Note: the PDK is modified. The flow below ran on ASAP7 with modified .lib files, in which the cells' delays, pin capacitances and power were randomly rescaled. The results are therefore not those of the original ASAP7. The other PDK files (.lef, .gds, wire RC) are unchanged.

`config.mk`:
```
export PLATFORM = asap7
export DESIGN_NAME = load_use_scoreboard
export DESIGN_NICKNAME = d
export VERILOG_FILES = /design/src/rtl/load_use_scoreboard_pkg.sv /design/src/rtl/load_use_scoreboard_sb_counter.sv /design/src/rtl/load_use_scoreboard.sv
export SDC_FILE = /design/constraint.sdc
export NUM_CORES = 1
export LEC_CHECK = 0
export BC_NLDM_LIB_FILES = /design/modified/asap7sc7p5t_AO_RVT_FF_nldm_211120.lib /design/modified/asap7sc7p5t_INVBUF_RVT_FF_nldm_220122.lib /design/modified/asap7sc7p5t_OA_RVT_FF_nldm_211120.lib /design/modified/asap7sc7p5t_SIMPLE_RVT_FF_nldm_211120.lib /design/modified/asap7sc7p5t_SEQ_RVT_FF_nldm_220123.lib
export BUFFER_PORTS_ARGS = -buffer_cell BUFx4_ASAP7_75t_R
export CAP_MARGIN = 10
export CORE_ASPECT_RATIO = 1.4
export CORE_UTILIZATION = 30
export CORNER = BC
export DETAILED_ROUTE_END_ITERATION = 7
export GPL_ROUTABILITY_DRIVEN = 0
export PLACE_DENSITY = 0.54
export RECOVER_POWER = 100
export SLEW_MARGIN = 20
export SYNTH_ARGS = -nofsm -noshare
export SYNTH_HDL_FRONTEND = slang
export SYNTH_HIERARCHICAL = 1
export SYNTH_MINIMUM_KEEP_SIZE = 0
export SYNTH_SLANG_ARGS = --single-unit
```
`constraint.sdc`:
```
# times in ps, capacitances in fF
create_clock -name clk -period 1440 [get_ports clk]
set_input_delay 288 -clock clk [delete_from_list [all_inputs] [get_ports clk]]
set_output_delay 288 -clock clk [all_outputs]
set_load 2 [all_outputs]
```
`src/rtl/load_use_scoreboard_pkg.sv`:
```
// Shared constants and types for the load-use scoreboard hazard unit.
package load_use_scoreboard_pkg;

    localparam int REG_ADDR_W_DEF = 5;
    localparam int LOAD_LAT_DEF   = 2;
    localparam int CNT_W_DEF      = 3;
    localparam int PERF_W_DEF     = 16;

    // Canonical NOP (addi x0,x0,0) injected by the pipe on bubble/flush.
    localparam logic [31:0] NOP_INSN = 32'h0000_0013;

    // Which hazard wins this cycle; encoded in priority order.
    typedef enum logic [1:0] {
        HZ_NONE    = 2'd0,
        HZ_LUSE    = 2'd1,
        HZ_BRANCH  = 2'd2,
        HZ_MEMWAIT = 2'd3
    } hz_sel_e;

endpackage

```
`src/rtl/load_use_scoreboard_sb_counter.sv`:
```
// Per-register load countdown: reloads on a load issue, otherwise counts to 0.
module sb_counter #(
    parameter int CNT_W    = 3,
    parameter int LOAD_LAT = 2
) (
    input  logic             clk,
    input  logic             rst_n,
    input  logic             i_en,
    input  logic             i_set,
    output logic [CNT_W-1:0] o_cnt
);

    logic [CNT_W-1:0] r_cnt;

    // Reload wins over decrement; whole counter frozen while the pipe waits on memory.
    always_ff @(posedge clk or negedge rst_n) begin
        if (!rst_n) begin
            r_cnt <= '0;
        end else if (i_en) begin
            if (i_set)
                r_cnt <= CNT_W'(LOAD_LAT);
            else if (r_cnt != '0)
                r_cnt <= r_cnt - 1'b1;
        end
    end

    assign o_cnt = r_cnt;

endmodule

```
`src/rtl/load_use_scoreboard.sv`:
```
// Load-use hazard unit: per-register countdown scoreboard, hold/bubble/flush/freeze
// priority logic and a saturating stall-cycle performance counter.
module load_use_scoreboard
    import load_use_scoreboard_pkg::*;
#(
    parameter int REG_ADDR_W = REG_ADDR_W_DEF,
    parameter int LOAD_LAT   = LOAD_LAT_DEF,
    parameter int CNT_W      = CNT_W_DEF,
    parameter int PERF_W     = PERF_W_DEF
) (
    input  logic                  clk,
    input  logic                  rst_n,
    input  logic [REG_ADDR_W-1:0] id_rs1,
    input  logic [REG_ADDR_W-1:0] id_rs2,
    input  logic                  id_use_rs1,
    input  logic                  id_use_rs2,
    input  logic                  id_valid,
    input  logic                  id_is_load,
    input  logic [REG_ADDR_W-1:0] id_rd,
    input  logic                  ex_branch_taken,
    input  logic                  mem_busy,
    output logic                  hold_pc,
    output logic                  hold_if_id,
    output logic                  bubble_id_ex,
    output logic                  flush_if_id,
    output logic                  freeze_all,
    output logic                  id_issue,
    output logic [PERF_W-1:0]     stall_count
);

    localparam int NUM_REGS = 2 ** REG_ADDR_W;

    logic [NUM_REGS-1:0][CNT_W-1:0] w_cnt;
    logic                           w_luse;
    logic                           w_set_load;
    hz_sel_e                        w_sel;
    logic [PERF_W-1:0]              r_stall_count;

    // x0 is never a real destination, so its entry is a constant zero.
    assign w_cnt[0] = '0;

    assign w_set_load = id_issue & id_is_load & (id_rd != '0);

    generate
        for (genvar r = 1; r < NUM_REGS; r++) begin : g_sb
            sb_counter #(
                .CNT_W    (CNT_W),
                .LOAD_LAT (LOAD_LAT)
            ) u_cnt (
                .clk   (clk),
                .rst_n (rst_n),
                .i_en  (~mem_busy),
                .i_set (w_set_load & (id_rd == REG_ADDR_W'(r))),
                .o_cnt (w_cnt[r])
            );
        end
    endgenerate

    assign w_luse = id_valid & ((id_use_rs1 & (w_cnt[id_rs1] != '0)) |
                                (id_use_rs2 & (w_cnt[id_rs2] != '0)));

    // Hazard selection and pipe controls: memory wait > taken branch > load-use.
    always_comb begin
        w_sel        = HZ_NONE;
        hold_pc      = 1'b0;
        hold_if_id   = 1'b0;
        bubble_id_ex = 1'b0;
        flush_if_id  = 1'b0;
        freeze_all   = 1'b0;
        id_issue     = 1'b0;
        if (mem_busy) begin
            w_sel      = HZ_MEMWAIT;
            freeze_all = 1'b1;
            hold_pc    = 1'b1;
            hold_if_id = 1'b1;
        end else if (ex_branch_taken) begin
            w_sel        = HZ_BRANCH;
            flush_if_id  = 1'b1;
            bubble_id_ex = 1'b1;
        end else if (w_luse) begin
            w_sel        = HZ_LUSE;
            hold_pc      = 1'b1;
            hold_if_id   = 1'b1;
            bubble_id_ex = 1'b1;
        end else begin
            id_issue = id_valid;
        end
    end

    // Count load-use stall cycles only, saturating at all-ones.
    always_ff @(posedge clk or negedge rst_n) begin
        if (!rst_n)
            r_stall_count <= '0;
        else if ((w_sel == HZ_LUSE) && (r_stall_count != '1))
            r_stall_count <= r_stall_count + PERF_W'(1);
    end

    assign stall_count = r_stall_count;

endmodule

```
`asap7_excerpts/config.mk`:
```
# Some lines of asap7/config.mk
# The design's config.mk overrides what is set with ?=.
export DONT_USE_CELLS          = *x1p*_ASAP7* *xp*_ASAP7*
export DONT_USE_CELLS          += SDF* ICG*
export IO_PLACER_H             ?= M4
export IO_PLACER_V             ?= M5
export MIN_ROUTING_LAYER       ?= M2
export MIN_CLK_ROUTING_LAYER   ?= M4
export MAX_ROUTING_LAYER       ?= M7
```
`asap7_excerpts/tech.lef`:
```
# Some lines of asap7/lef/asap7_tech_1x_201209.lef
LAYER M2
  TYPE ROUTING ;
  DIRECTION HORIZONTAL ;
  WIDTH 0.018 ;
  PITCH 0.045 0.036 ;
END M2
LAYER M3
  TYPE ROUTING ;
  DIRECTION VERTICAL ;
  PITCH 0.036 ;
  WIDTH 0.018 ;
END M3
LAYER M4
  TYPE ROUTING ;
  DIRECTION HORIZONTAL ;
  PITCH 0.048 ;
  WIDTH 0.024 ;
END M4
LAYER M5
  TYPE ROUTING ;
  DIRECTION VERTICAL ;
  PITCH 0.048 ;
  WIDTH 0.024 ;
END M5
LAYER M6
  TYPE ROUTING ;
  DIRECTION HORIZONTAL ;
  PITCH 0.064 ;
  WIDTH 0.032 ;
END M6
LAYER M7
  TYPE ROUTING ;
  DIRECTION VERTICAL ;
  PITCH 0.064 ;
  WIDTH 0.032 ;
  TYPE ROUTING ;
  DIRECTION VERTICAL ;
END M7
# Some lines of asap7/lef/asap7sc7p5t_28_R_1x_220121a.lef
SITE asap7sc7p5t
  CLASS CORE ;
  SIZE 0.054 BY 0.270 ;
END asap7sc7p5t
```
`asap7_excerpts/setRC.tcl`:
```
# Some lines of asap7/setRC.tcl
# kohm/um and fF/um, for estimates until the routed wires are extracted.
set_layer_rc -layer M2 -resistance 4.62311E-02 -capacitance 1.84542E-01
set_layer_rc -layer M3 -resistance 3.63251E-02 -capacitance 1.53955E-01
set_layer_rc -layer M4 -resistance 2.03083E-02 -capacitance 1.89434E-01
set_layer_rc -layer M5 -resistance 1.93005E-02 -capacitance 1.71593E-01
set_layer_rc -layer M6 -resistance 1.18619E-02 -capacitance 1.76146E-01
set_layer_rc -layer M7 -resistance 1.25311E-02 -capacitance 1.47030E-01
set_wire_rc -signal -resistance 3.23151E-02 -capacitance 1.73323E-01
set_wire_rc -clock -resistance 5.13971E-02 -capacitance 1.44549E-01
```
`asap7_excerpts/modified/cells.lib`:
```
/* Modified .lib (not the original ASAP7 values) */
/* Excerpt of the modified library that the flow read. Cells: for some kinds of gate, the type with
   the most total area after synthesis (run 1). Some cells of the worst setup path after synthesis
   (run 1) are included. Some of that path's arcs have their delay table, with only the index points
   near the path's slews and loads. Further tables are examples, with their first few index points
   only. Units and nominal conditions, the same in each file, are given once. Other cells,
   attributes and tables are omitted. */
/* /design/modified/asap7sc7p5t_AO_RVT_FF_nldm_211120.lib (modified) */
library (asap7sc7p5t_AO_RVT_FF_nldm_211120) {
  delay_model : table_lookup;
  capacitive_load_unit (1,ff);
  leakage_power_unit : "1pW";
  time_unit : "1ps";
  voltage_unit : "1V";
  nom_voltage : 0.77;
  lu_table_template (delay_template_7x7_x1) {
    variable_1 : input_net_transition;
    variable_2 : total_output_net_capacitance;
  }
  power_lut_template (power_template_7x7_x1) {
    variable_1 : input_transition_time;
    variable_2 : total_output_net_capacitance;
  }
  cell (AO21x1_ASAP7_75t_R) {
    area : 0.08748;
    leakage_power () {
      value : 77.9143;
    }
    pin (Y) {
      direction : output;
      function : "(A1 * A2) + (B)";
      max_capacitance : 46.08;
      timing () {
        related_pin : "A1";
        timing_sense : positive_unate;
        timing_type : combinational;
        cell_rise (delay_template_7x7_x1) {
          index_1 ("5, 10, 20");
          index_2 ("0.72, 1.44");
          values ( \
            "23.2574, 27.5479", \
            "24.9134, 29.2109", \
            "27.6552, 32.0313" \
          );
        }
      }
      internal_power () {
        related_pin : "B";
        when : "(!A1 * !A2)";
        rise_power (power_template_7x7_x1) {
          index_1 ("5, 10, 20");
          index_2 ("0.72, 1.44");
          values ( \
            "0.219231, 0.229544", \
            "0.208704, 0.217191", \
            "0.202541, 0.210234" \
          );
        }
      }
    }
    pin (A1) {
      direction : input;
      capacitance : 0.626208;
    }
    pin (A2) {
      direction : input;
      capacitance : 0.640515;
    }
    pin (B) {
      direction : input;
      capacitance : 0.640808;
    }
  }
}
/* /design/modified/asap7sc7p5t_INVBUF_RVT_FF_nldm_220122.lib (modified) */
library (asap7sc7p5t_INVBUF_RVT_FF_nldm_211120) {
  lu_table_template (delay_template_7x7_x1) {
    variable_1 : input_net_transition;
    variable_2 : total_output_net_capacitance;
  }
  cell (BUFx2_ASAP7_75t_R) {
    area : 0.0729;
    leakage_power () {
      value : 64.3642;
    }
    pin (Y) {
      direction : output;
      function : "A";
      max_capacitance : 92.16;
      timing () {
        related_pin : "A";
        timing_sense : positive_unate;
        timing_type : combinational;
        cell_rise (delay_template_7x7_x1) {
          index_1 ("5, 10, 20");
          index_2 ("1.44, 2.88, 5.76");
          values ( \
            "20.7895, 24.5362, 31.18", \
            "23.2875, 27.0247, 33.6725", \
            "27.7145, 31.4283, 38.0593" \
          );
        }
      }
    }
    pin (A) {
      direction : input;
      capacitance : 0.588583;
    }
  }
  cell (INVx1_ASAP7_75t_R) {
    area : 0.04374;
    leakage_power () {
      value : 30.6592;
    }
    pin (Y) {
      direction : output;
      function : "!A";
      max_capacitance : 46.08;
      timing () {
        related_pin : "A";
        timing_sense : negative_unate;
        timing_type : combinational;
        cell_fall (delay_template_7x7_x1) {
          index_1 ("5, 10, 20");
          index_2 ("23.04, 46.08");
          values ( \
            "80.466, 156.525", \
            "82.6775, 158.683", \
            "87.2812, 163.28" \
          );
        }
      }
    }
    pin (A) {
      direction : input;
      capacitance : 0.567484;
    }
  }
}
/* /design/modified/asap7sc7p5t_OA_RVT_FF_nldm_211120.lib (modified) */
library (asap7sc7p5t_OA_RVT_FF_nldm_211120) {
  lu_table_template (delay_template_7x7_x1) {
    variable_1 : input_net_transition;
    variable_2 : total_output_net_capacitance;
  }
  cell (OAI21x1_ASAP7_75t_R) {
    area : 0.11664;
    leakage_power () {
      value : 70.5124;
    }
    pin (Y) {
      direction : output;
      function : "(!A1 * !A2) + (!B)";
      max_capacitance : 46.08;
      timing () {
        related_pin : "A1";
        timing_sense : negative_unate;
        timing_type : combinational;
        cell_rise (delay_template_7x7_x1) {
          index_1 ("5, 10");
          index_2 ("0.72, 1.44");
          values ( \
            "10.5213, 13.1653", \
            "12.5987, 15.2013" \
          );
        }
      }
    }
    pin (A1) {
      direction : input;
      capacitance : 0.966584;
    }
    pin (A2) {
      direction : input;
      capacitance : 0.841558;
    }
    pin (B) {
      direction : input;
      capacitance : 1.07553;
    }
  }
}
/* /design/modified/asap7sc7p5t_SIMPLE_RVT_FF_nldm_211120.lib (modified) */
library (asap7sc7p5t_SIMPLE_RVT_FF_nldm_250407) {
  lu_table_template (delay_template_7x7) {
    variable_1 : input_net_transition;
    variable_2 : total_output_net_capacitance;
  }
  power_lut_template (power_template_7x7) {
    variable_1 : input_transition_time;
    variable_2 : total_output_net_capacitance;
  }
  cell (AND2x2_ASAP7_75t_R) {
    area : 0.08748;
    pin (Y) {
      direction : output;
      function : "(A * B)";
      max_capacitance : 92.16;
      timing () {
        related_pin : "B";
        timing_sense : positive_unate;
        timing_type : combinational;
        cell_fall (delay_template_7x7) {
          index_1 ("40, 80, 160, 320");
          index_2 ("1.44, 2.88, 5.76");
          values ( \
            "38.4347, 42.2962, 48.7147", \
            "49.5194, 53.6806, 60.4334", \
            "65.4197, 70.1001, 77.2685", \
            "88.8391, 94.0254, 102.075" \
          );
        }
      }
    }
    pin (A) {
      direction : input;
      capacitance : 0.508974;
    }
    pin (B) {
      direction : input;
      capacitance : 0.51931;
    }
  }
  cell (AND4x1_ASAP7_75t_R) {
    area : 0.10206;
    cell_leakage_power : 87.6226;
    leakage_power () {
      value : 87.6226;
    }
    pin (Y) {
      direction : output;
      function : "(A * B * C * D)";
      max_capacitance : 46.08;
      internal_power () {
        related_pin : "D";
        rise_power (power_template_7x7) {
          index_1 ("5, 10");
          index_2 ("0.72, 1.44");
          values ( \
            "0.587753, 0.598887", \
            "0.572647, 0.583568" \
          );
        }
      }
    }
    pin (A) {
      direction : input;
      capacitance : 0.591831;
    }
    pin (B) {
      direction : input;
      capacitance : 0.552473;
    }
    pin (C) {
      direction : input;
      capacitance : 0.5509;
    }
    pin (D) {
      direction : input;
      capacitance : 0.56705;
    }
  }
  cell (NAND2x1_ASAP7_75t_R) {
    area : 0.08748;
    cell_leakage_power : 56.9578;
    leakage_power () {
      value : 56.9578;
    }
    pin (Y) {
      direction : output;
      function : "(!A) + (!B)";
      max_capacitance : 46.08;
      timing () {
        related_pin : "A";
        timing_sense : negative_unate;
        timing_type : combinational;
        cell_rise (delay_template_7x7) {
          index_1 ("5, 10, 20");
          index_2 ("0.72, 1.44, 2.88");
          values ( \
            "11.9426, 15.0261, 21.0199", \
            "14.4667, 17.5686, 23.6033", \
            "18.9332, 22.624, 28.8966" \
          );
        }
      }
    }
    pin (A) {
      direction : input;
      capacitance : 0.981872;
    }
    pin (B) {
      direction : input;
      capacitance : 0.9833;
    }
  }
  cell (NOR2x1_ASAP7_75t_R) {
    area : 0.08748;
    cell_leakage_power : 64.6808;
    leakage_power () {
      value : 64.6808;
    }
    pin (Y) {
      direction : output;
      function : "(!A * !B)";
      max_capacitance : 46.08;
      timing () {
        related_pin : "A";
        timing_sense : negative_unate;
        timing_type : combinational;
        cell_rise (delay_template_7x7) {
          index_1 ("5, 10, 20");
          index_2 ("0.72, 1.44");
          values ( \
            "7.96274, 10.1797", \
            "9.39302, 11.6807", \
            "11.2357, 13.9633" \
          );
        }
      }
    }
    pin (A) {
      direction : input;
      capacitance : 0.860658;
    }
    pin (B) {
      direction : input;
      capacitance : 0.87231;
    }
  }
  cell (OR2x2_ASAP7_75t_R) {
    area : 0.08748;
    cell_leakage_power : 148.451;
    leakage_power () {
      value : 148.451;
    }
    pin (Y) {
      direction : output;
      function : "(A) + (B)";
      max_capacitance : 92.16;
      timing () {
        related_pin : "A";
        timing_sense : positive_unate;
        timing_type : combinational;
        cell_rise (delay_template_7x7) {
          index_1 ("5, 10, 20");
          index_2 ("1.44, 2.88, 5.76");
          values ( \
            "21.4256, 24.9585, 31.1867", \
            "23.7666, 27.2904, 33.5301", \
            "28.1789, 31.7025, 37.9257" \
          );
        }
      }
    }
    pin (A) {
      direction : input;
      capacitance : 0.602825;
    }
    pin (B) {
      direction : input;
      capacitance : 0.600644;
    }
  }
  cell (TIEHIx1_ASAP7_75t_R) {
    area : 0.04374;
    cell_leakage_power : 0.89944;
    leakage_power () {
      value : 0.89944;
    }
    pin (H) {
      direction : output;
      function : "1";
    }
  }
  cell (XNOR2x1_ASAP7_75t_R) {
    area : 0.17496;
    cell_leakage_power : 126.821;
    leakage_power () {
      value : 126.821;
    }
    pin (Y) {
      direction : output;
      function : "(A * B) + (!A * !B)";
      max_capacitance : 46.08;
      timing () {
        related_pin : "A";
        timing_sense : non_unate;
        timing_type : combinational;
        cell_rise (delay_template_7x7) {
          index_1 ("5, 10");
          index_2 ("0.72, 1.44, 2.88");
          values ( \
            "9.93396, 12.5883, 17.6891", \
            "12.0353, 14.6396, 19.7362" \
          );
        }
      }
    }
    pin (A) {
      direction : input;
      capacitance : 1.22729;
    }
    pin (B) {
      direction : input;
      capacitance : 1.24045;
    }
  }
}
/* /design/modified/asap7sc7p5t_SEQ_RVT_FF_nldm_220123.lib (modified) */
library (asap7sc7p5t_SEQ_RVT_FF_nldm_220123) {
  lu_table_template (delay_template_7x7) {
    variable_1 : input_net_transition;
    variable_2 : total_output_net_capacitance;
  }
  power_lut_template (passive_power_template_7x1) {
    variable_1 : input_transition_time;
  }
  cell (DFFASRHQNx1_ASAP7_75t_R) {
    area : 0.37908;
    leakage_power () {
      value : 183.044;
    }
    pin (QN) {
      direction : output;
      function : "IQN";
      max_capacitance : 46.08;
      timing () {
        related_pin : "CLK";
        timing_sense : non_unate;
        timing_type : rising_edge;
        cell_rise (delay_template_7x7) {
          index_1 ("5, 10, 20");
          index_2 ("0.72, 1.44, 2.88");
          values ( \
            "45.0716, 49.3805, 56.4926", \
            "46.92, 51.2412, 58.3567", \
            "50.2235, 54.5452, 61.6601" \
          );
        }
      }
    }
    pin (CLK) {
      direction : input;
      capacitance : 0.452837;
      internal_power () {
        when : "(!D * !RESETN * !SETN * !QN)";
        rise_power (passive_power_template_7x1) {
          index_1 ("5, 10, 20");
          values ( \
            "0.478335, 0.471414, 0.46471" \
          );
        }
      }
    }
    pin (D) {
      direction : input;
      capacitance : 0.561086;
    }
    pin (RESETN) {
      direction : input;
      capacitance : 0.722618;
    }
    pin (SETN) {
      direction : input;
      capacitance : 1.04801;
    }
    ff (IQN,IQNN) {
      clear : "!SETN";
      clocked_on : "CLK";
      next_state : "!D";
      preset : "!RESETN";
    }
  }
}
```
(results with the modified .lib)
# Use of the excerpt's cells after synthesis (run 1)
[synth_cell_usage]
columns = ["cell", "count", "total_area_um2"]
rows = [
  ["DFFASRHQNx1", 109, 41.320],
  ["AO21x1", 72, 6.299],
  ["AND4x1", 51, 5.205],
  ["INVx1", 106, 4.636],
  ["OAI21x1", 34, 3.966],
  ["NAND2x1", 45, 3.937],
  ["OR2x2", 41, 3.587],
  ["AND2x2", 30, 2.624],
  ["NOR2x1", 22, 1.925],
  ["XNOR2x1", 10, 1.750],
  ["TIEHIx1", 32, 1.400],
  ["BUFx2", 12, 0.875],
  ["other types (24)", 258, 29.029],
  ["total", 822, 106.551],
]

# Slew, load and delay along the worst setup path after synthesis (run 1)
# No wires, ideal clock.
[synth_path_start]
kind = "input to output"
input_arrival_ps = 288.0
[synth_path_arcs]
columns = ["cell", "pins", "edge_in_out", "input_transition_ps", "load_cap_fF", "arc_delay_ps"]
rows = [
  ["INVx1", "A->Y", "rise->fall", 0.0, 122.53, 406.9],
  ["AND2x2", "B->Y", "fall->fall", 854.7, 3.16, 175.1],
  ["AND2x2", "B->Y", "fall->fall", 48.1, 2.00, 42.2],
]
[synth_capture]
t_arrival_ps = 912.2
t_required_ps = 1152.0
slack_ps = 239.8

(results with the modified .lib)
==> results of run 1 <==
==> power groups by stage <==
| stage | registers (W) | clock network (W) | logic (W) |
|---|---|---|---|
| 6_report | 0.000123 | 0.0000859 | 0.0000711 |
| 5_1_grt | 0.000124 | 0.0000915 | 0.0000746 |
| 4_1_cts | 0.000123 | 0.0000879 | 0.0000711 |
| 3_5_place_dp | 0.000127 | 0 | 0.0000709 |
| 3_3_place_gp | 0.000127 | 0 | 0.0000707 |
| 2_1_floorplan | 0.000125 | 0 | 0.0000525 |
==> worst paths after layout <==
path / startpoint / end
hold / removal: stall_count[15]$_DFFE_PN0P_ / stall_count[15]$_DFFE_PN0P_
min in group asynchronous: rst_n / g_sb[24].u_cnt/o_cnt[0]$_DFFE_PN0P_
setup reg to reg: g_sb[15].u_cnt/o_cnt[1]$_DFFE_PN0P_ / g_sb[19].u_cnt/o_cnt[1]$_DFFE_PN0P_
max in group asynchronous: rst_n / g_sb[6].u_cnt/o_cnt[1]$_DFFE_PN0P_
setup / recovery: id_rs2[1] / id_issue
hold reg to reg: stall_count[15]$_DFFE_PN0P_ / stall_count[15]$_DFFE_PN0P_
==> per-layer routing <==
layer  wire length, um  track usage
M2                 932        0.149
M3                1310        0.148
M4                 152       0.0159
M5                  65       0.0211
M6                   0            0
M7                   0            0
==> area by class of cell <==
| class | count | share of cell area |
|---|---|---|
| Multi-Input combinational cell | 520 | 0.449 |
| Sequential cell | 109 | 0.342 |
| Inverter | 139 | 0.0618 |
| Tap cell | 164 | 0.0395 |
| Tie cell | 109 | 0.0394 |
| Timing Repair Buffer | 48 | 0.0393 |
| Clock inverter | 7 | 0.0162 |
| Clock buffer | 9 | 0.0130 |
==> logic make-up (layout without fill, tap and decap cells) <==
group                  after synthesis  after routing  share of synthesized area
AND/OR/NAND/NOR                    292            292                      0.256
AO/OA/AOI/OAI                      213            213                      0.230
buffers and inverters              161            203                     0.0885
flip-flops                         109            109                      0.388
other                               32            109                     0.0131
XOR/XNOR                            15             15                     0.0239
==> worst reg2reg max path: stages (launching register included) <==
cell and delay (ps):
DFFASRHQNx1 64, INVx1 24, OA21x2 32, AO21x1 31, AO222x2 57, OA22x2 28, OR4x1 39, AND3x1 22
AO32x1 45, BUFx2 63, NOR2x1 56, AND5x1 68, AO221x2 61
==> through the flow <==
step,power (W),cell area [um^2],instances
final,0.000280,121,1105
after global routing,0.000290,121,1105
after CTS,0.000282,121,1105
after detailed placement,0.000198,118,1089
after global placement,0.000198,118,1089
after floorplan,0.000178,110,899
==> state kept, by name (all words and copies together), names as in the netlist <==
signal,flops
g_sb.u_cnt/o_cnt,93
stall_count,16
==> placed cells by master (no fill, tap or decap) <==
master and instances:
OA21x2 8, XNOR2x2 5, CKINVDCx10 2, NOR2x1 23, INVx6 2, BUFx3 2
OR2x2 41, BUFx2 4, DFFASRHQNx1 109, AO32x1 3, OA22x2 1, AO221x2 31
AO222x2 1, INVx1 107, AO221x1 7, OA33x2 3, AO21x1 72, CKINVDCx6p67 2
AND2x2 30, OR4x1 33, AND4x1 51, AOI211x1 2, OAI21x1 34, NAND2x1 45
AO22x1 1, NAND3x2 1, TIEHIx1 109, OA211x2 15, CKINVDCx8 1, AOI21x1 34
AO33x2 1, OR3x1 27, BUFx4 42, AND3x1 31, BUFx8 9, AND5x1 5
INVx4 32, OR5x1 5, XNOR2x1 10
==> metrics.md, run 1 <==
| Metric | Value |
|---|---|
| Combinational share of power | `0.254` |
| Worst-case clock buffer depth | `2` |
| Worst Setup Start Kind | `primary input` |
| Hold Crit Depth | `1` |
| Switching Share | `0.308` |
| Initial Util | `0.303` |
| Multi-input combinational cell area | `54.3 um^2` |
| Max_cap viols | `1` |
| Reg2reg path depth | `12` |
| Port Buffers | `44` |
| Total GRT Usage | `0.0690` |
| Pwr/cell area | `2320 mW/mm^2` |
| Die W | `17.9 um` |
| Yosys cell types | `36` |
| Fin. max-slew vios | `61` |
| Worst-Margin Slew | `between 500 and 600 ps` |
| Final min period | `1177 ps` |
| Yosys reg bits | `roughly 110` |
| Vias in the first global route | `7273` |
| Net Sw Power | `0.0000864 W` |
| Most frequent cell after synthesis | `DFFASRHQNx1` |
| Max Fclk | `0.850 GHz` |
| Worst-Skew Late Latency | `~77 ps` |
| Worst hold slack | `48.9 ps` |
| Worst endpoint data arrival time | `889 ps` |
| Io pins | `45` |
| Critical path depth | `12` |
| Slew HR | `-0.600` |
| Crit path kind | `primary input to output port` |
| RSZ-0062 raised after global routing | `no` |
| Main flop type after synthesis | `DFFASRHQNx1` |
| Post_cts resized | `0` |
| Die height | `24.3 um` |
| Setup TNS Final | `0 ps` |
| Mapped Cells | `822` |
| Clock share of power | `0.306` |
| CP top delay family | `buffers and inverters` |
| # diodes | `0` |
| Slowest-stage cell, CP | `INVx1` |
| Filler cells | `approximately 1800` |
| Largest net degree at the start of global routing | `a little over 60` |
| Core Util, Final | `0.344` |
| Reg power frac | `0.440` |
| TritonCTS Sinks | `~110` |
| Synthesized cell area | `107 um^2` |
| CP peak stage delay | `99 ps` |
| Synth area leader | `DFFASRHQNx1` |
| CP required | `1152 ps` |
| Status | `finished with violations` |
| DRT iter0 DRCs | `290` |
| R2R setup slack | `approximately 830 ps` |
| Final Skew | `5.82 ps` |
| Synth Area per Inst | `0.130 um^2` |
| Final net count | `about 960` |
| Post-DRT Antenna Nets | `0` |
| Vias per inst | `7.23` |
| WL per Instance | `2.22 um` |
| CTS tree | `done` |
| Final Worst Setup Slack | `263 ps` |
| First-pass GRT wire length | `3.81 mm` |
| Synth warnings | `63` |
| Post-DP HPWL | `between 1.5 and 2 mm` |
| Core Box Area | `between 300 and 400 um^2` |
| H-tree depth | `3` |
| Grt ovf | `0` |
| Fraction of the yosys area taken by sequential cells | `0.388` |
| Bufs and invs on worst path | `4` |
| First-pass iteration count of the detailed router | `6` |
| Die ar. | `436 um^2` |
| Synth top area cells | `DFFASRHQNx1 39%, AO21x1 5.9%, AND4x1 4.9%` |
| Crit share post-route | `0.817` |
| Ys async rst share | `1.00` |
| CTS Buf Count | `9` |
| Worst min-delay path category | `flip-flop to flip-flop` |
| Area share of the largest cell type after synthesis | `0.388` |
| Drc violations | `0` |
| Failing checks | `max-capacitance violations, max-slew violations` |
| Total number of vias | `~8000` |
| Worst Path Max Fanout | `28` |
| Area grow syn2layout | `13.5%` |
| CP Cell Sequence | `BUFx2 -> INVx1 -> OR2x2 -> AO221x1 -> AOI211x1 -> AO221x1 -> OAI21x1 -> AO32x1 -> BUFx2 -> NOR2x1 -> AND2x2 -> BUFx4` |
| FF+latch area | `41.3 um^2` |
| Int Pwr | `slightly below 0.0002 W` |
| VDD IR max | `967 uV` |
| Hold_buf cts | `0` |
| Placement Rows | `82` |
| Fraction of layout instances using a drive strength above 1 | `0.248` |
| Post-CTS setup buffers | `0` |
| Top cells by count, synth | `109 x DFFASRHQNx1, 106 x INVx1, 72 x AO21x1, 51 x AND4x1, 45 x NAND2x1` |
| Leakage power | `68.2 nW` |
| Setup WS pre-CTS | `367 ps` |
| Final hold viol count | `0` |
| Clock root buffer | `BUFx8` |
| Final setup fails | `0` |
| Setup crit end kind | `output port` |
| Routed WL | `2.46 mm` |
| Clk slew on worst S/H paths | `28 ps` |
Note: power is estimated with default switching activity, not from simulation.
==> inputs of run 2 (changes only) <==
- ABC_AREA: unset -> 1
- PLACE_DENSITY: 0.54 -> 0.55
- clock period: 1440 -> 1020 ps (I/O delays scaled with it)
(results with the modified .lib)
==> metrics.md, run 2 <==
| Metric | Value |
|---|---|
| Max FFs per register | `93 (unchanged)` |
| DRT iter0 DRCs | `124 (-57%)` |
| Crit path kind | `primary input to output port` |
| Most frequent cells in the layout | `227 x NOR2x1, 179 x OAI21x1, 169 x INVx1` |
| Post_cts resized | `0 (unchanged)` |
| Post-DP HPWL | `2.28 mm (+27%)` |
| TritonCTS Sinks | `109 (unchanged)` |
| Placement Rows | `99 (+21%)` |
| Worst-Margin Slew | `598 ps (+85.9 ps)` |
| Fraction of the yosys area taken by sequential cells | `0.267 (-0.121)` |
| Synthesized cell area | `155 um^2 (+45%)` |
| Slew HR | `-0.869 (-0.268)` |
| Die ar. | `612 um^2 (+40%)` |
| Status | `finished with violations` |
| Vias in the first global route | `8859 (+22%)` |
| VDD IR max | `1520 uV (+57%)` |
| Max_cap viols | `1 (unchanged)` |
| Worst Setup Start Kind | `primary input` |
| Total GRT Usage | `0.0602 (-0.00880)` |
| M4 WL | `112 um (-26%)` |
| WL per Instance | `1.95 um (-12%)` |
| Total number of vias | `9311 (+17%)` |
| RSZ-0062 raised after global routing | `no` |
| Main flop type after synthesis | `DFFASRHQNx1` |
| Crit share post-route | `0.864` |
| Simple-gate share of the synthesized area | `0.421 (+0.164)` |
| Clock root buffer | `BUFx8` |
| H-tree depth | `3 (unchanged)` |
| Io pins | `45 (unchanged)` |
| Vias per inst | `6.17 (-15%)` |
| Worst min-delay path category | `flip-flop to flip-flop` |
| Setup WS pre-CTS | `227 ps (-140 ps)` |
| Final Worst Setup Slack | `139 ps (-124 ps)` |
| Core Util, Final | `0.324 (-0.0204)` |
| Area grow syn2layout | `6.92%` |
| Worst Path Max Fanout | `22 (-21%)` |
| Final net count | `1329 (+39%)` |
| Final min period | `881 ps` |
| Post-CTS setup buffers | `0 (unchanged)` |
| Top cells by count, synth | `203 x NOR2x1, 179 x OAI21x1, 173 x NOR2x2, 162 x INVx1, 109 x DFFASRHQNx1` |
| Synth warnings | `63 (unchanged)` |
| Hold_buf cts | `0 (unchanged)` |
| Setup crit end kind | `output port` |
| XOR/XNOR Fraction of Synth Area | `0.0114 (-0.0125)` |
| Yosys reg bits | `109 (unchanged)` |
| Pwr/cell area | `7170 mW/mm^2 (+210%)` |
| Grt ovf | `0 (unchanged)` |
| Die W | `21.2 um (+18%)` |
| Clk slew on worst S/H paths | `24 ps (-4 ps)` |
| Port Buffers | `44 (unchanged)` |
| Compound-Gate Fraction of Synth Area | `0.159 (-0.0710)` |
| Ys async rst share | `1.00 (unchanged)` |
| Mapped Cells | `1205 (+47%)` |
| Failing checks | `max-capacitance violations, max-slew violations` |
| Leakage power | `91.9 nW (+35%)` |
| Core Box Area | `511 um^2 (+45%)` |
| Setup TNS Final | `0 ps (unchanged)` |
| Most frequent cell after synthesis | `NOR2x1` |
| First-pass GRT wire length | `4.67 mm (+23%)` |
| Slowest-stage cell, CP | `INVx1` |
| Synth Area per Inst | `0.128 um^2 (-0.93%)` |
| Post-DRT Antenna Nets | `0 (unchanged)` |
| M2 wire length | `1.12 mm (+20%)` |
| Yosys cell types | `34 (-5.6%)` |
| First-pass iteration count of the detailed router | `3 (-3)` |
| Worst-Skew Late Latency | `79 ps (+2 ps)` |
| Largest family of logic cells by synthesized area | `simple AND/OR/NAND/NOR gates` |
| Fin. max-slew vios | `123 (+100%)` |
| Die height | `28.9 um (+19%)` |
| CTS tree | `done` |
| Most common cell after layout, fill and taps aside | `NOR2x1` |
| Initial Util | `0.303 (about the same)` |
| Worst-case clock buffer depth | `2 (unchanged)` |
| M3 routed WL | `1.65 mm (+26%)` |
| Final setup fails | `0 (unchanged)` |
| Worst hold slack | `46.2 ps (-2.62 ps)` |
| Final Skew | `7.85 ps (+2.03 ps)` |
| Cell mode on critical path | `NOR2x1` |
| CP peak stage delay | `119 ps (+20 ps)` |
| Fraction of layout instances using a drive strength above 1 | `0.271 (+0.0232)` |
| # diodes | `0 (unchanged)` |
| Synth area leader | `DFFASRHQNx1` |
| CTS Buf Count | `9 (unchanged)` |
| Largest net degree at the start of global routing | `74 (+21%)` |
| Worst endpoint data arrival time | `677 ps (-212 ps)` |
| Adder-Cell Fraction of Synth Area | `0 (unchanged)` |
| Final hold viol count | `0 (unchanged)` |
| Max Fclk | `1.13 GHz` |
| Routed WL | `2.94 mm (+20%)` |
| CP Cell Sequence | `BUFx4 -> INVx1 -> OAI21x1 -> NOR2x1 -> NOR2x1 -> AND2x2 -> OAI21x1 -> NOR2x1 -> NOR2x1 -> NOR2x1 -> NOR2x2 -> NOR2x1 -> NOR3x1 -> INVx4 -> NAND2x1 -> BUFx4` |
| Synth top area cells | `DFFASRHQNx1 27%, NOR2x2 16%, OAI21x1 13%` |
| Drc violations | `0 (unchanged)` |
| Area share of the largest cell type after synthesis | `0.267 (-0.121)` |
| Fin cells | `1509 (+37%)` |
| Cell count after placement | `1492 (+37%)` |
| CP required | `816 ps (-336 ps)` |
==> run 2: cell types whose count changed in the layout (fill, tap and decap cells not counted), moves of 51 or more <==
cell and change:
NOR2x2 +149, NOR2x1 +204, INVx1 +62, AO21x1 -68, OAI21x1 +145, AND4x1 -51, NOR3x1 +57
==> run 2: stage by stage <==
step / power, W / area (um^2)
3_5_place_dp: 0.00108 / 164
6_report: 0.00119 / 165
3_3_place_gp: 0.00107 / 164
5_1_grt: 0.00123 / 165
4_1_cts: 0.00119 / 167
2_1_floorplan: 0.00101 / 158
==> run 2: critical path, delay by kind of cell <==
kind                   cells  cell delay [ps]
buffers and inverters      4              248
AOI/OAI and AO/OA          2               43
and+or+nand+nor           10              160
==> run 2: area by class of cell <==
cell class                 count  area (um^2)
clock buffer                  10         1.75
clock inverter                 6         1.08
fill                        2454          346
inverter                     269         16.1
multi-input combinational    761         90.0
sequential                   109         41.3
tap                          198         5.77
tie                          109         4.77
timing repair buffer          47         4.68
==> run 2: cell families (layout without fill, tap and decap cells) <==
logic type                after synthesis  after routing
buffers and inverters                 303            332
other                                  32            109
AOI/OAI and AO/OA                     212            212
DFF                                   109            109
and+or+nand+nor                       538            538
xor gates and xnor gates               11             11
==> run 2: metal layers <==
| layer | vias up | share of wire | track usage |
|---|---|---|---|
| M4 | 25 | 0.038 | 0.0103 |
| M2 | 5267 | 0.38 | 0.125 |
| M5 | 0 | 0.021 | 0.0166 |
| M3 | 231 | 0.56 | 0.138 |
| M7 | - | 0 | 0 |
| M1 | 3788 | - | - |
| M6 | 0 | 0 | 0 |
==> run 2: final timing paths <==
kind,endpoint,cells past startpoint,slack (ps),start
setup / recovery,hold_pc,16,139,id_rs2[1]
hold / removal,stall_count[15]$_DFFE_PN0P_,1,46,stall_count[15]$_DFFE_PN0P_
setup reg to reg,g_sb[26].u_cnt/o_cnt[2]$_DFFE_PN0P_,21,521,g_sb[14].u_cnt/o_cnt[0]$_DFFE_PN0P_
hold reg to reg,stall_count[15]$_DFFE_PN0P_,1,46,stall_count[15]$_DFFE_PN0P_
max in group asynchronous,stall_count[8]$_DFFE_PN0P_,2,611,rst_n
min in group asynchronous,g_sb[22].u_cnt/o_cnt[1]$_DFFE_PN0P_,1,194,rst_n
==> run 2: where the power goes <==
group | total [W] | leakage, nW | internal (W) | switching [W]
Sequential | 0.000399 | 11.4 | 0.000322 | 0.0000769
Clock | 0.000116 | 1.63 | 0.0000557 | 0.0000605
Combinational | 0.000671 | 78.9 | 0.000329 | 0.000341
Total | 0.00119 | 91.9 | 0.000707 | 0.000479
==> inputs of run 3 (changes only) <==
- ABC_AREA: 1 -> 0
- PLACE_DENSITY: 0.55 -> 0.56
- RECOVER_POWER: 100 -> 25
- SLEW_MARGIN: 20 -> 0
(results with the modified .lib)
==> metrics.md, run 3 (synthesis gave the netlist of run 1 again) <==
| Metric | Value |
|---|---|
| RSZ-0062 raised after global routing | `no` |
| Io pins | `45 (unchanged)` |
| # diodes | `0 (unchanged)` |
| CTS Buf Count | `9 (unchanged)` |
| Fin. max-slew vios | `0 (-100%)` |
| Initial Util | `0.303 (about the same)` |
| Vias in the first global route | `7144 (-19%)` |
| First-pass GRT wire length | `3.78 mm (-19%)` |
| Slew HR | `0.0293 (+0.898)` |
| Clk slew on worst S/H paths | `26 ps (about the same)` |
| CP required | `816 ps (about the same)` |
| Total GRT Usage | `0.0690 (+0.00884)` |
| Total number of vias | `7899 (-15%)` |
| Pwr/cell area | `3190 mW/mm^2 (-55%)` |
| Final Worst Setup Slack | `117 ps (-22.1 ps)` |
| Crit share post-route | `0.885 (+0.0217)` |
| Grt ovf | `0 (unchanged)` |
| Die W | `17.9 um (-15%)` |
| Combinational share of power | `0.260 (-0.306)` |
| Worst min-delay path category | `flip-flop to flip-flop` |
| Cell count after placement | `1089 (-27%)` |
| Routed WL | `2.46 mm (-16%)` |
| Net Sw Power | `0.000116 W (-76%)` |
| Area after DPL | `118 um^2 (-28%)` |
| Worst-case clock buffer depth | `2 (unchanged)` |
| Core Util, Final | `0.342 (+0.0181)` |
| Max Fclk | `1.11 GHz (-2.4%)` |
| Leakage power | `68.1 nW (-26%)` |
| Final net count | `959 (-28%)` |
| Area grow syn2layout | `12.8%` |
| Die ar. | `436 um^2 (-29%)` |
| Setup crit end kind | `output port` |
| Crit path kind | `primary input to output port` |
| Post-route cell area | `120 um^2 (-27%)` |
| TritonCTS Sinks | `109 (unchanged)` |
| Int Pwr | `0.000268 W (-62%)` |
| Setup WS pre-CTS | `124 ps (-103 ps)` |
| Max FFs per register | `93 (unchanged)` |
| Die height | `24.3 um (-16%)` |
| Fin cells | `1105 (-27%)` |
| Worst Path Max Fanout | `28 (+27%)` |
| Setup TNS Final | `0 ps (unchanged)` |
| Post-DP HPWL | `1.80 mm (-21%)` |
| CTS tree | `done` |
| Worst Setup Start Kind | `primary input` |
| Fraction of layout instances using a drive strength above 1 | `0.251 (-0.0200)` |
| Post-DRT Antenna Nets | `0 (unchanged)` |
| H-tree depth | `3 (unchanged)` |
| Clock root buffer | `BUFx8` |
| Final min period | `903 ps (+22.1 ps)` |
| Placement Rows | `82 (-17%)` |
| Final Skew | `5.22 ps (-2.63 ps)` |
| Worst-Skew Late Latency | `76 ps (-3 ps)` |
| Final hold viol count | `0 (unchanged)` |
| DRT iter0 DRCs | `225 (+81%)` |
| Hold_buf cts | `0 (unchanged)` |
| VDD IR max | `1090 uV (-28%)` |
| Status | `complete, no violations` |
| Drc violations | `0 (unchanged)` |
| Switching Share | `0.303 (-0.101)` |
| Port Buffers | `44 (unchanged)` |
| Post_cts resized | `0 (unchanged)` |
| Clock share of power | `0.286 (+0.188)` |
| Reg power frac | `0.454 (+0.118)` |
| Worst endpoint data arrival time | `699 ps (+22 ps)` |
| Post-CTS setup buffers | `0 (unchanged)` |
| Final setup fails | `0 (unchanged)` |
| First-pass iteration count of the detailed router | `4 (+1)` |
| Max_cap viols | `0 (-1)` |
| WL per Instance | `2.23 um (+14%)` |
| Filler cells | `1754 (-29%)` |
| Core Box Area | `351 um^2 (-31%)` |
| Worst-Margin Slew | `311 ps (-287 ps)` |
| Largest net degree at the start of global routing | `81 (+9.5%)` |
| Most frequent cells in the layout | `109 x DFFASRHQNx1, 109 x TIEHIx1, 105 x INVx1` |
| Vias per inst | `7.15 (+16%)` |
[run 3: changes by cell type in the layout (fill, tap and decap cells not counted), moves of 57 or more]
| cell | before | now |
|---|---|---|
| AO21x1 | 4 | 72 |
| NOR3x1 | 57 | 0 |
| INVx1 | 169 | 105 |
| NOR2x1 | 227 | 22 |
| OAI21x1 | 179 | 34 |
| NOR2x2 | 149 | 1 |
[run 3: stage by stage]
stage / hold slack (ps) / power, W
after floorplan: 46.1 / 0.000248
after global placement: 48.1 / 0.000279
after detailed placement: 48.8 / 0.000280
after CTS: 49.3 / 0.000387
after global routing: 51.6 / 0.000397
final: 48.1 / 0.000384
[run 3: power groups by stage]
| stage | combinational [W] | clock [W] | sequential [W] |
|---|---|---|---|
| floorplan | 0.0000708 | 0 | 0.000177 |
| global placement | 0.000100 | 0 | 0.000179 |
| detailed placement | 0.000100 | 0 | 0.000179 |
| CTS | 0.000100 | 0.000112 | 0.000174 |
| global route | 0.000105 | 0.000117 | 0.000176 |
| finish | 0.000100 | 0.000110 | 0.000174 |
[run 3: cell type report]
cell class / count / area, um^2 / area share
multi-input cells: 520 / 54.4 / 0.453
clock inverters: 7 / 0.933 / 0.00776
inverters: 139 / 7.55 / 0.0628
tie cells: 109 / 4.77 / 0.0397
flip-flops and latches: 109 / 41.3 / 0.344
clock buffers: 9 / 1.57 / 0.0131
well taps: 164 / 4.78 / 0.0398
repair buffers: 48 / 4.86 / 0.0404
[run 3: worst paths after layout]
check,from,end,slack (ps),cells past startpoint
worst max register to register,g_sb[15].u_cnt/o_cnt[1]$_DFFE_PN0P_,g_sb[23].u_cnt/o_cnt[1]$_DFFE_PN0P_,467,12
worst max-delay path,id_rs1[1],hold_pc,117,11
max in group asynchronous,rst_n,g_sb[20].u_cnt/o_cnt[0]$_DFFE_PN0P_,622,2
min in group asynchronous,rst_n,g_sb[5].u_cnt/o_cnt[0]$_DFFE_PN0P_,176,1
worst min-delay path,stall_count[15]$_DFFE_PN0P_,stall_count[15]$_DFFE_PN0P_,48,1
worst min register to register,stall_count[15]$_DFFE_PN0P_,stall_count[15]$_DFFE_PN0P_,48,1
[run 3: per-layer routing]
layer / routed length, um / vias up / track usage
M5: 50 / 0 / 0.0174
M2: 947 / 4623 / 0.149
M4: 153 / 33 / 0.0207
M7: 0 / - / 0
M3: 1310 / 281 / 0.148
M1: - / 2962 / -
M6: 0 / 0 / 0
[run 3: critical path, stage by stage]
cell	delay (ps)
BUFx4	46
INVx4	40
AO21x1	48
AO222x2	56
OA22x2	28
OR4x1	39
AND3x1	22
AO32x1	59
BUFx3	54
AO21x1	45
BUFx4	39
